## src/rtl/request_button_if.sv

```systemverilog
// Signal bundle between one push-button front end (master) and the
// traffic-controller request/service logic (slave).
interface request_button_if #(
  parameter int COUNT_WIDTH = 8
);
  logic                   not_button;
  logic                   service_ack;
  logic                   button_pressed;
  logic                   press_pulse;
  logic                   request_pending;
  logic [COUNT_WIDTH-1:0] press_count;

  // Handshake: the master raises request_pending on an accepted press and
  // holds it; the slave answers with a one-cycle service_ack, which clears
  // the request unless a new press is accepted on that same edge.
  modport master (
    input  not_button,
    input  service_ack,
    output button_pressed,
    output press_pulse,
    output request_pending,
    output press_count
  );

  modport slave (
    output not_button,
    output service_ack,
    input  button_pressed,
    input  press_pulse,
    input  request_pending,
    input  press_count
  );
endinterface

```

## src/rtl/request_button_interface.sv

```systemverilog
// Synchronizes and debounces an active-low KEY, emits a one-cycle press
// pulse, latches a request until service_ack, and counts accepted presses.
module request_button_interface #(
  parameter int DEBOUNCE_CYCLES = 4,
  parameter int COUNT_WIDTH     = 8
) (
  input  logic              clk,
  input  logic              reset,
  request_button_if.master  bus
);

  localparam logic [7:0]             DB_LAST = 8'(DEBOUNCE_CYCLES - 1);
  localparam logic [COUNT_WIDTH-1:0] CNT_MAX = '1;

  logic                   s1_q, s2_q;
  logic                   db_q, db_d;
  logic [7:0]             db_cnt_q, db_cnt_d;
  logic                   pulse_q, pulse_d;
  logic                   pend_q, pend_d;
  logic [COUNT_WIDTH-1:0] count_q, count_d;
  logic                   raw_pressed;
  logic                   press_event;

  always_ff @(posedge clk) begin
    if (reset) begin
      s1_q     <= 1'b1;
      s2_q     <= 1'b1;
      db_q     <= 1'b0;
      db_cnt_q <= '0;
      pulse_q  <= 1'b0;
      pend_q   <= 1'b0;
      count_q  <= '0;
    end else begin
      s1_q     <= bus.not_button;
      s2_q     <= s1_q;
      db_q     <= db_d;
      db_cnt_q <= db_cnt_d;
      pulse_q  <= pulse_d;
      pend_q   <= pend_d;
      count_q  <= count_d;
    end
  end

  always_comb begin
    raw_pressed = ~s2_q;
    db_d        = db_q;
    db_cnt_d    = '0;
    press_event = 1'b0;

    // A mismatch must persist DEBOUNCE_CYCLES edges; any shorter run is dropped.
    if (raw_pressed != db_q) begin
      if (db_cnt_q == DB_LAST) begin
        db_d        = raw_pressed;
        press_event = raw_pressed;
      end else begin
        db_cnt_d = db_cnt_q + 8'd1;
      end
    end

    pulse_d = press_event;

    // A press on the same edge as service_ack wins so the new request survives.
    if (press_event)          pend_d = 1'b1;
    else if (bus.service_ack) pend_d = 1'b0;
    else                      pend_d = pend_q;

    if (press_event && (count_q != CNT_MAX)) count_d = count_q + 1'b1;
    else                                     count_d = count_q;
  end

  assign bus.button_pressed  = db_q;
  assign bus.press_pulse     = pulse_q;
  assign bus.request_pending = pend_q;
  assign bus.press_count     = count_q;

endmodule
```

## src/flat_wrapper.sv

```systemverilog
// flat-port wrapper written by rule: the top's interface ports become plain ports
module request_button_interface_flat 
#(
  parameter int DEBOUNCE_CYCLES = 4,
  parameter int COUNT_WIDTH     = 8
)
  (clk, reset, bus_not_button, bus_service_ack, bus_button_pressed, bus_press_pulse, bus_request_pending, bus_press_count);
  request_button_if #(.COUNT_WIDTH(COUNT_WIDTH)) bus_i ();
  input  logic clk;
  input  logic reset;
  input wire logic [$bits(bus_i.not_button)-1:0] bus_not_button;
  input wire logic [$bits(bus_i.service_ack)-1:0] bus_service_ack;
  output wire logic [$bits(bus_i.button_pressed)-1:0] bus_button_pressed;
  output wire logic [$bits(bus_i.press_pulse)-1:0] bus_press_pulse;
  output wire logic [$bits(bus_i.request_pending)-1:0] bus_request_pending;
  output wire logic [$bits(bus_i.press_count)-1:0] bus_press_count;
  assign bus_i.not_button = bus_not_button;
  assign bus_i.service_ack = bus_service_ack;
  assign bus_button_pressed = bus_i.button_pressed;
  assign bus_press_pulse = bus_i.press_pulse;
  assign bus_request_pending = bus_i.request_pending;
  assign bus_press_count = bus_i.press_count;
  request_button_interface #(.DEBOUNCE_CYCLES(DEBOUNCE_CYCLES), .COUNT_WIDTH(COUNT_WIDTH)) u_core (.clk(clk), .reset(reset), .bus(bus_i));
endmodule
```

## config.mk

```make
export PLATFORM = ihp-sg13g2
export DESIGN_NAME = request_button_interface_flat
export DESIGN_NICKNAME = d
export VERILOG_FILES = /design/src/rtl/request_button_if.sv /design/src/rtl/request_button_interface.sv /design/src/flat_wrapper.sv
export SDC_FILE = /design/constraint.sdc
export NUM_CORES = 1
export LEC_CHECK = 0
export BUFFER_PORTS_ARGS = -buffer_cell sg13g2_buf_2
export CAP_MARGIN = 15
export CORE_AREA = 22 22 85 88
export CTS_BUF_LIST = sg13g2_buf_8 sg13g2_buf_16
export DETAILED_ROUTE_END_ITERATION = 6
export DIE_AREA = 0 0 107 110
export GPL_TIMING_DRIVEN = 0
export PLACE_DENSITY = 0.79
export SLEW_MARGIN = 20
export SYNTH_ARGS = -nofsm -noshare
export SYNTH_HDL_FRONTEND = slang
export SYNTH_SLANG_ARGS = --single-unit
export TNS_END_PERCENT = 20
```

## constraint.sdc

```tcl
create_clock -name clk -period 1.03 [get_ports clk]
set_input_delay 0.206 -clock clk [delete_from_list [all_inputs] [get_ports clk]]
set_output_delay 0.206 -clock clk [all_outputs]
set_load 0.005 [all_outputs]
```

==> results.json, run 1 <==
{
  "outcome": "finished with violations",
  "violations": "setup timing",
  "vias": 833,
  "end_kind": "flop",
  "drv_fanout": 0,
  "diodes": 0,
  "grt-ovfl-total": 0,
  "finalHoldViolations": 0,
  "drc": 0,
  "timing.fmax_mhz": 890,
  "postCtsHoldBufs": 0,
  "ys_seq_area_share_pct": 55.6,
  "drtPass1Iterations": 4,
  "wl_metal2_um": 2350,
  "ant_nets": 0,
  "fin_skew_ns": 0.00233,
  "combPwrFrac_pct": 1.9,
  "period_share_pct": 109,
  "clkPwrFrac_pct": 33.7,
  "start_util_pct": 45.8,
  "area_growth_pct": 32.3,
  "drtIter0Drc": 79,
  "pwr-share-seq_pct": 64.4,
  "wl_per_cell_um": 22.4,
  "synth-seq-cells": 21,
  "grt_pass1_vias": 811,
  "cts_made_buffers": 5,
  "viasPerCell": 5.24,
  "worst_pin_slew_ns": 0.196,
  "min_from": "bus_not_button",
  "cp.required_ns": 1.05,
  "drive_above_1_share_pct": 24.5,
  "wl_metal3_um": 1090,
  "syn_area_um2": 1850,
  "maxCapViolCount": 0,
  "fin_nets": 162,
  "timing.final.crit_period_ns": 1.12,
  "metal4_length_um": 118,
  "top_layer_used": "Metal4",
  "synth.avg_cell_area_um2": 18.5,
  "internal-power_mw": 1.48,
  "core_um2": 4040,
  "cts.sinks": 21,
  "cts-htree-levels": 2,
  "clk_pin_slew_worst_paths_ns": 0.03,
  "p_leak_nw": 110,
  "yosys_warnings": 1,
  "slowest_stage": "dfrbpq_2",
  "ir_drop_v": 0.00534,
  "synthCells": 100,
  "rows": 17,
  "portBuffers": 13,
  "min_path_type": "input port to flop",
  "power_mw": 1.72,
  "max-clock-path-buffers": 2,
  "maxSlewHeadroom_pct": 92.2,
  "setup_viol": 16,
  "reg2reg_from": "u_core.db_cnt_q[4]",
  "grt_pass1_wl_um": 5420,
  "path_cells": "nor4_2 -> nand4_1 -> buf_2 -> nor4_2 -> mux2_1",
  "arrival_ns": 1.15,
  "clock_latency_ns": 0.14,
  "crit_path_start": "u_core.db_cnt_q[4]",
  "startpoint_type": "flop",
  "critPathKind": "flop to flop",
  "crit_fanout": 2,
  "sw_frac_of_total_pct": 13.8,
  "power.density_nw_per_um2": 701,
  "tap_cells": 0,
  "io_pins": 15,
  "setup_tns_ns": -0.904,
  "grtUsageTotal_pct": 4.52,
  "root_buffer": "buf_8",
  "synth_flop_cell": "dfrbpq_1",
  "critical_path.most_common_cell": "nor4_2",
  "die_height_um": 110,
  "place.gp.congestion": 0.486,
  "cts_tree": "done",
  "die_x_um": 107,
  "power_switching_mw": 0.236,
  "critPathMaxStageDelay_ns": 0.19,
  "grt_max_degree": 9,
  "drt_wl_total_um": 3560,
  "rsz0062_at_grt": "true",
  "yosysUniqueCellTypes": 28,
  "setup_slack_ns": -0.0934,
  "antenna_found_initial": 0,
  "place_ws_ns": -0.309,
  "die-area_um2": 11800,
  "drv_slew": 0,
  "dp_hpwl_um": 2500
}
logic make-up after synthesis:
logic type	count (synthesis)	synth area share, %
multiplexers	6	5.88
AO/OA/AOI/OAI	8	4.22
XOR/XNOR	8	6.27
buffers and inverters	9	3.43
other	1	0.392
AND/OR/NAND/NOR	47	24.2
flip-flops	21	55.6
Yosys cell counts, types with 3 or more instances:
master / instances / area [µm²]
a21oi_1: 3 / 27.2
nand2_1: 3 / 21.8
inv_1: 5 / 27.2
mux2_1: 6 / 109
o21ai_1: 4 / 36.3
xor2_1: 4 / 58.1
nor2_1: 19 / 138
nand4_1: 4 / 43.5
buf_1: 3 / 21.8
dfrbpq_1: 21 / 1030
xnor2_1: 4 / 58.1
per-stage QoR:
step | area (µm²) | hold WS, ns | utilization (%) | instances
floorplan | 2000 | 0.266 | - | 120
global placement | 2110 | 0.269 | 52.3 | 133
detailed placement | 2140 | 0.270 | 52.9 | 136
CTS | 2410 | 0.226 | 59.5 | 155
global route | 2450 | 0.227 | 60.6 | 159
finish | 2450 | 0.231 | 60.6 | 159
power by group through the flow:
| stage | clock [mW] | combinational, mW | sequential [mW] |
|---|---|---|---|
| floorplan | 0 | 0.0203 | 1.11 |
| CTS | 0.592 | 0.0293 | 1.10 |
| global route | 0.621 | 0.0366 | 1.10 |
| detailed placement | 0 | 0.0287 | 1.11 |
| global placement | 0 | 0.0258 | 1.11 |
| finish | 0.578 | 0.0326 | 1.10 |
routing by layer:
metal / global-route usage, % / vias to the layer above
Metal3: 4.71 / 21
Metal2: 14.5 / 360
Metal1: - / 452
Metal4: 0 / 0
Metal5: 0 / -
registers in the layout, summed over array words and instances (netlist names):
name                        cells
u_core.bus.button_pressed       1
u_core.bus.press_count          8
u_core.bus.press_pulse          1
u_core.bus.request_pending      1
u_core.db_cnt_q                 8
u_core.s1_q                     1
u_core.s2_q                     1
repair_timing:
action	CTS	global route
resized for setup	13	4
setup endpoints to repair	10	18
pin swaps	6	2
setup buffers	11	4
cell usage in the layout (no fill, tap or decap), types with 2 or more instances in the layout:
| cell type | n |
|---|---|
| dfrbpq_1 | 17 |
| nor2b_1 | 2 |
| xor2_1 | 4 |
| nand3_1 | 2 |
| nand2_1 | 3 |
| buf_4 | 2 |
| buf_8 | 6 |
| buf_1 | 16 |
| or2_1 | 2 |
| nand3b_1 | 2 |
| nor4_2 | 3 |
| nor2_2 | 2 |
| a21oi_2 | 2 |
| o21ai_1 | 4 |
| nor2_1 | 18 |
| buf_2 | 16 |
| inv_1 | 8 |
| dfrbpq_2 | 4 |
| xnor2_1 | 4 |
| a21oi_1 | 2 |
| nor3_2 | 2 |
| mux2_1 | 6 |
| nand4_1 | 4 |
| nand2b_1 | 2 |
| tiehi | 21 |
path summary, 6_finish.rpt:
check,end,slack [ns],depth (start not counted)
hold reg to reg,u_core.db_cnt_q[0],0.28,1
hold / removal,u_core.s1_q,0.23,2
setup reg to reg,u_core.bus.press_count[3],-0.09,5
setup / recovery,u_core.bus.press_count[3],-0.09,5
cell type report:
| cell class | count | area [µm²] |
|---|---|---|
| Multi-Input combinational cell | 69 | 784 |
| Tie cell | 21 | 152 |
| Clock buffer | 5 | 118 |
| Timing Repair Buffer | 31 | 270 |
| Clock inverter | 3 | 16.3 |
| Inverter | 5 | 27.2 |
| Sequential cell | 21 | 1040 |
| Buffer | 4 | 43.5 |
| Fill cell | 223 | 1590 |
critical path: cells and delay by family, from the launching register on:
family / cells / cell delay (ns)
DFF: 1 / 0.19
buffers and inverters: 1 / 0.14
muxes: 1 / 0.19
and+or+nand+nor: 3 / 0.49
Power figures use the tool's default switching activity.
==> run 2: changes to the inputs <==
SKIP_CTS_REPAIR_TIMING = 1   (was not set)
==> run 2 against run 1 <==
  * The flow still finishes with violations (setup timing)
  * Via count grew 0.84%
  * Count of clock-buffer cells in the layout is the same
  * Critical path depth grew 2
  * Wire length shrank 1.7%
  * Clock skew is essentially flat
  * First-iteration DRC count shrank 14%
  * Cell area grew 0.52%
  * Global-route usage shrank 0.38 points
  * Sequential power is essentially flat
  * Total power shrank 0.12%
  * Sequential share of layout area shrank 0.22 points
  * Critical path type unchanged
==> results.json, run 2 (synthesized netlist as in run 1, its figures left out) <==
{
  "grt-ovfl-total": 0,
  "end_kind": "flop",
  "finalHoldViolations": 0,
  "clk_pin_slew_worst_paths_ns": 0.03,
  "grtUsageTotal_pct": 4.14,
  "timing.final.crit_period_ns": 1.12,
  "viasPerCell": 5.32,
  "maxSlewHeadroom_pct": 92.7,
  "die-area_um2": 11800,
  "diodes": 0,
  "fillerInstances": 223,
  "die_x_um": 107,
  "min_path_type": "input port to flop",
  "timing.fmax_mhz": 894,
  "core_um2": 4040,
  "crit_fanout": 3,
  "place_ws_ns": -0.309,
  "root_buffer": "buf_8",
  "path_cells": "nor4_2 -> nand4_1 -> buf_2 -> buf_8 -> buf_1 -> or3_2 -> a21oi_2",
  "cts_made_buffers": 5,
  "setup_viol": 7,
  "worst_pin_slew_ns": 0.184,
  "power.density_nw_per_um2": 696,
  "drtIter0Drc": 68,
  "tap_cells": 0,
  "rsz0062_at_grt": "true",
  "final_cell_mix": "tiehi (21), nor2_1 (19), dfrbpq_1 (17)",
  "grt_max_degree": 9,
  "max-clock-path-buffers": 2,
  "drv_slew": 0,
  "drive_above_1_share_pct": 23.4,
  "cts.sinks": 21,
  "post-route-util_pct": 60.9,
  "fin_skew_ns": 0.00268,
  "critPathBufInv": 3,
  "maxCapViolCount": 0,
  "vias": 840,
  "ant_nets": 0,
  "io_pins": 15,
  "seq_area_um2": 1040,
  "p_leak_nw": 109,
  "arrival_ns": 1.14,
  "cp.required_ns": 1.05,
  "grt_pass1_vias": 781,
  "die_height_um": 110,
  "cts-htree-levels": 2,
  "multiInputGateArea_um2": 780,
  "drv_fanout": 0,
  "violations": "setup timing",
  "critPathMaxStageDelay_ns": 0.19,
  "slowest_stage": "dfrbpq_2",
  "metal4_length_um": 180,
  "dp_hpwl_um": 2500,
  "drc": 0,
  "critical_path.top_delay_family": "simple AND/OR/NAND/NOR gates",
  "start_util_pct": 45.8,
  "cts_tree": "done",
  "portBuffers": 13,
  "fin_nets": 161,
  "rows": 17,
  "drtPass1Iterations": 4,
  "wl_metal3_um": 1120,
  "layout_commonest_cell": "tiehi",
  "place.gp.congestion": 0.486,
  "area_growth_pct": 32.9,
  "clock_latency_ns": 0.14,
  "antenna_found_initial": 0,
  "drt_wl_total_um": 3500,
  "period_share_pct": 109,
  "wl_metal2_um": 2200,
  "startpoint_type": "flop",
  "ir_drop_v": 0.00251,
  "setup_slack_ns": -0.0883,
  "wl_per_cell_um": 22.1,
  "critPathKind": "flop to flop",
  "outcome": "finished with violations",
  "grt_pass1_wl_um": 5030
}
-- run 2: stage by stage --
| step | hold slack, ns | instance area (µm²) | std cells | total power [mW] | TNS, ns |
|---|---|---|---|---|---|
| 2_1_floorplan | 0.266 | 2000 | 120 | 1.13 | 0 |
| 3_3_place_gp | 0.269 | 2110 | 133 | 1.14 | -0.740 |
| 3_5_place_dp | 0.270 | 2140 | 136 | 1.14 | -2.05 |
| 4_1_cts | 0.226 | 2270 | 144 | 1.72 | -2.25 |
| 5_1_grt | 0.227 | 2460 | 158 | 1.76 | -0.782 |
| 6_report | 0.232 | 2460 | 158 | 1.71 | -0.518 |
-- run 2: final timing paths --
| path | startpoint | endpoint | slack (ns) | cells after the start |
|---|---|---|---|---|
| min reg2reg | u_core.db_cnt_q[0] | u_core.db_cnt_q[0] | 0.28 | 1 |
| max reg2reg | u_core.db_cnt_q[4] | u_core.bus.press_count[0] | -0.09 | 7 |
| min | bus_not_button | u_core.s1_q | 0.23 | 2 |
| max | u_core.db_cnt_q[4] | u_core.bus.press_count[0] | -0.09 | 7 |
-- run 2: final cells by class --
type                    instances  share of cell area [%]
inverters                       5                    1.11
tie cells                      21                    6.19
multi-input cells              69                    31.7
plain buffers                   4                    1.92
repair buffers                 30                    11.5
clock inverters                 3                   0.664
clock buffers                   5                    4.79
flip-flops and latches         21                    42.1
-- run 2: layer usage --
layer / track usage, % / vias to the layer above / part of all wire, %
Metal1: - / 446 / -
Metal2: 12.8 / 360 / 63
Metal3: 4.68 / 34 / 32
Metal4: 0 / 0 / 5.1
Metal5: 0 / - / 0
-- run 2: report_power, final --
group | switching (mW) | internal, mW | total (mW)
Sequential | 0.00180 | 1.10 | 1.10
Clock | 0.211 | 0.366 | 0.577
Combinational | 0.0221 | 0.00922 | 0.0313
Total | 0.235 | 1.48 | 1.71
==> run 3: changes to the inputs <==
MAX_ROUTING_LAYER = Metal4   (was not set)
PLACE_DENSITY = 0.76   (was 0.79)
clock period = 1.2 ns   (was 1.03 ns; I/O delays follow)
==> run 3 against run 2 <==
  * The flow now finishes without violations
  * Worst hold slack better by 0.031 ns
  * Die area stayed put
  * Maximum frequency is 4.0% lower
  * Critical path depth stayed put
  * Highest routed layer unchanged
  * Clock power is 13% lower
  * Clock skew is 0.00067 ns lower
  * Non-clock buffer count is 7 lower
==> results.json, run 3 (synthesized netlist as in run 1, its figures left out) <==
{
  "final_cell_mix": "tiehi (21), nor2_1 (19), dfrbpq_1 (17)",
  "critPathMaxStageDelay_ns": 0.19,
  "drt_wl_total_um": 3040,
  "ant_nets": 0,
  "max-clock-path-buffers": 2,
  "portBuffers": 13,
  "worst_pin_slew_ns": 0.296,
  "design_area_um2": 2390,
  "slowest_stage": "dfrbpq_2",
  "dp.cells": 136,
  "fin_nets": 154,
  "setup_slack_ns": 0.0346,
  "tap_cells": 0,
  "die_height_um": 110,
  "drive_above_1_share_pct": 21.2,
  "fillerInstances": 221,
  "diodes": 0,
  "power.density_nw_per_um2": 617,
  "grt_pass1_wl_um": 4820,
  "root_buffer": "buf_8",
  "clk_pin_slew_worst_paths_ns": 0.03,
  "drv_slew": 0,
  "cts_tree": "done",
  "outcome": "completed",
  "drtPass1Iterations": 2,
  "layout.cells.non_filler": 151,
  "power_mw": 1.47,
  "io_pins": 15,
  "core_um2": 4040,
  "finalHoldViolations": 0,
  "post_dp_cell_area_um2": 2140,
  "arrival_ns": 1.19,
  "clock_latency_ns": 0.14,
  "crit_fanout": 7,
  "cts.sinks": 21,
  "grt_max_degree": 9,
  "wl_per_cell_um": 20.1,
  "rsz0062_at_grt": "true",
  "die_x_um": 107,
  "layout_commonest_cell": "tiehi",
  "path_cells": "nor4_2 -> nand4_1 -> buf_2 -> buf_8 -> buf_16 -> nor3_2 -> mux2_1",
  "drtIter0Drc": 25,
  "end_kind": "flop",
  "setup_viol": 0,
  "period_share_pct": 97.1,
  "multiInputGateArea_um2": 762,
  "dp_hpwl_um": 2310,
  "place.gp.congestion": 0.588,
  "startpoint_type": "flop",
  "start_util_pct": 45.8,
  "drc": 0,
  "timing.fmax_mhz": 858,
  "fin_skew_ns": 0.00202,
  "viasPerCell": 5.13,
  "grtUsageTotal_pct": 5.49,
  "cts_made_buffers": 5,
  "area_growth_pct": 29.0,
  "p_leak_nw": 115,
  "vias": 774,
  "hold_slack_ns": 0.262,
  "maxSlewHeadroom_pct": 88.2,
  "rows": 17,
  "maxCapViolCount": 0,
  "die-area_um2": 11800,
  "grt_pass1_vias": 774,
  "antenna_found_initial": 0,
  "post-route-util_pct": 59.1,
  "regToRegSetupSlack_ns": 0.03,
  "place_ws_ns": -0.176,
  "cp.required_ns": 1.22,
  "timing.final.crit_period_ns": 1.17,
  "seq_area_um2": 1040,
  "min_path_type": "input port to flop",
  "setup_tns_ns": 0,
  "cts-htree-levels": 2,
  "ir_drop_v": 0.00483,
  "critPathKind": "flop to flop",
  "drv_fanout": 0,
  "grt-ovfl-total": 0
}
[run 3: cell count changes in the layout (fill, tap and decap cells not counted), sizes merged]
cell  delta
buf      -7
[run 3: final cells by class]
type,instances,area share [%]
repair buffers,23,9.65
inverters,5,1.14
tie cells,21,6.38
multi-input cells,69,31.9
clock inverters,3,0.684
flip-flops and latches,21,43.4
plain buffers,4,1.90
clock buffers,5,4.94
[run 3: per-layer routing]
layer   vias up  GRT usage, %  routed length, µm  share of wire [%]
Metal1      431             -                  -                  -
Metal3       10          5.13               1090                 36
Metal5        -             -                  0                  0
Metal4        0         0.286                 74                2.4
Metal2      333          11.2               1870                 62
[run 3: path summary, 6_finish.rpt]
path,start,end,depth (start not counted)
worst max-delay path,u_core.db_cnt_q[6],u_core.bus.press_count[2],7
worst max register to register,u_core.db_cnt_q[6],u_core.bus.press_count[2],7
worst min-delay path,bus_not_button,u_core.s1_q,2
worst min register to register,u_core.s1_q,u_core.s2_q,1
[run 3: critical path, delay by kind of cell, from the launching register on]
family	cells	cell delay (ns)
AND/OR/NAND/NOR	3	0.40
flip-flops	1	0.19
multiplexers	1	0.17
buffers and inverters	3	0.28
[run 3: where the power goes]
part / total (mW) / switching [mW] / internal, mW
clock network: 0.500 / 0.186 / 0.314
logic: 0.0252 / 0.0174 / 0.00771
registers: 0.948 / 0.00148 / 0.947
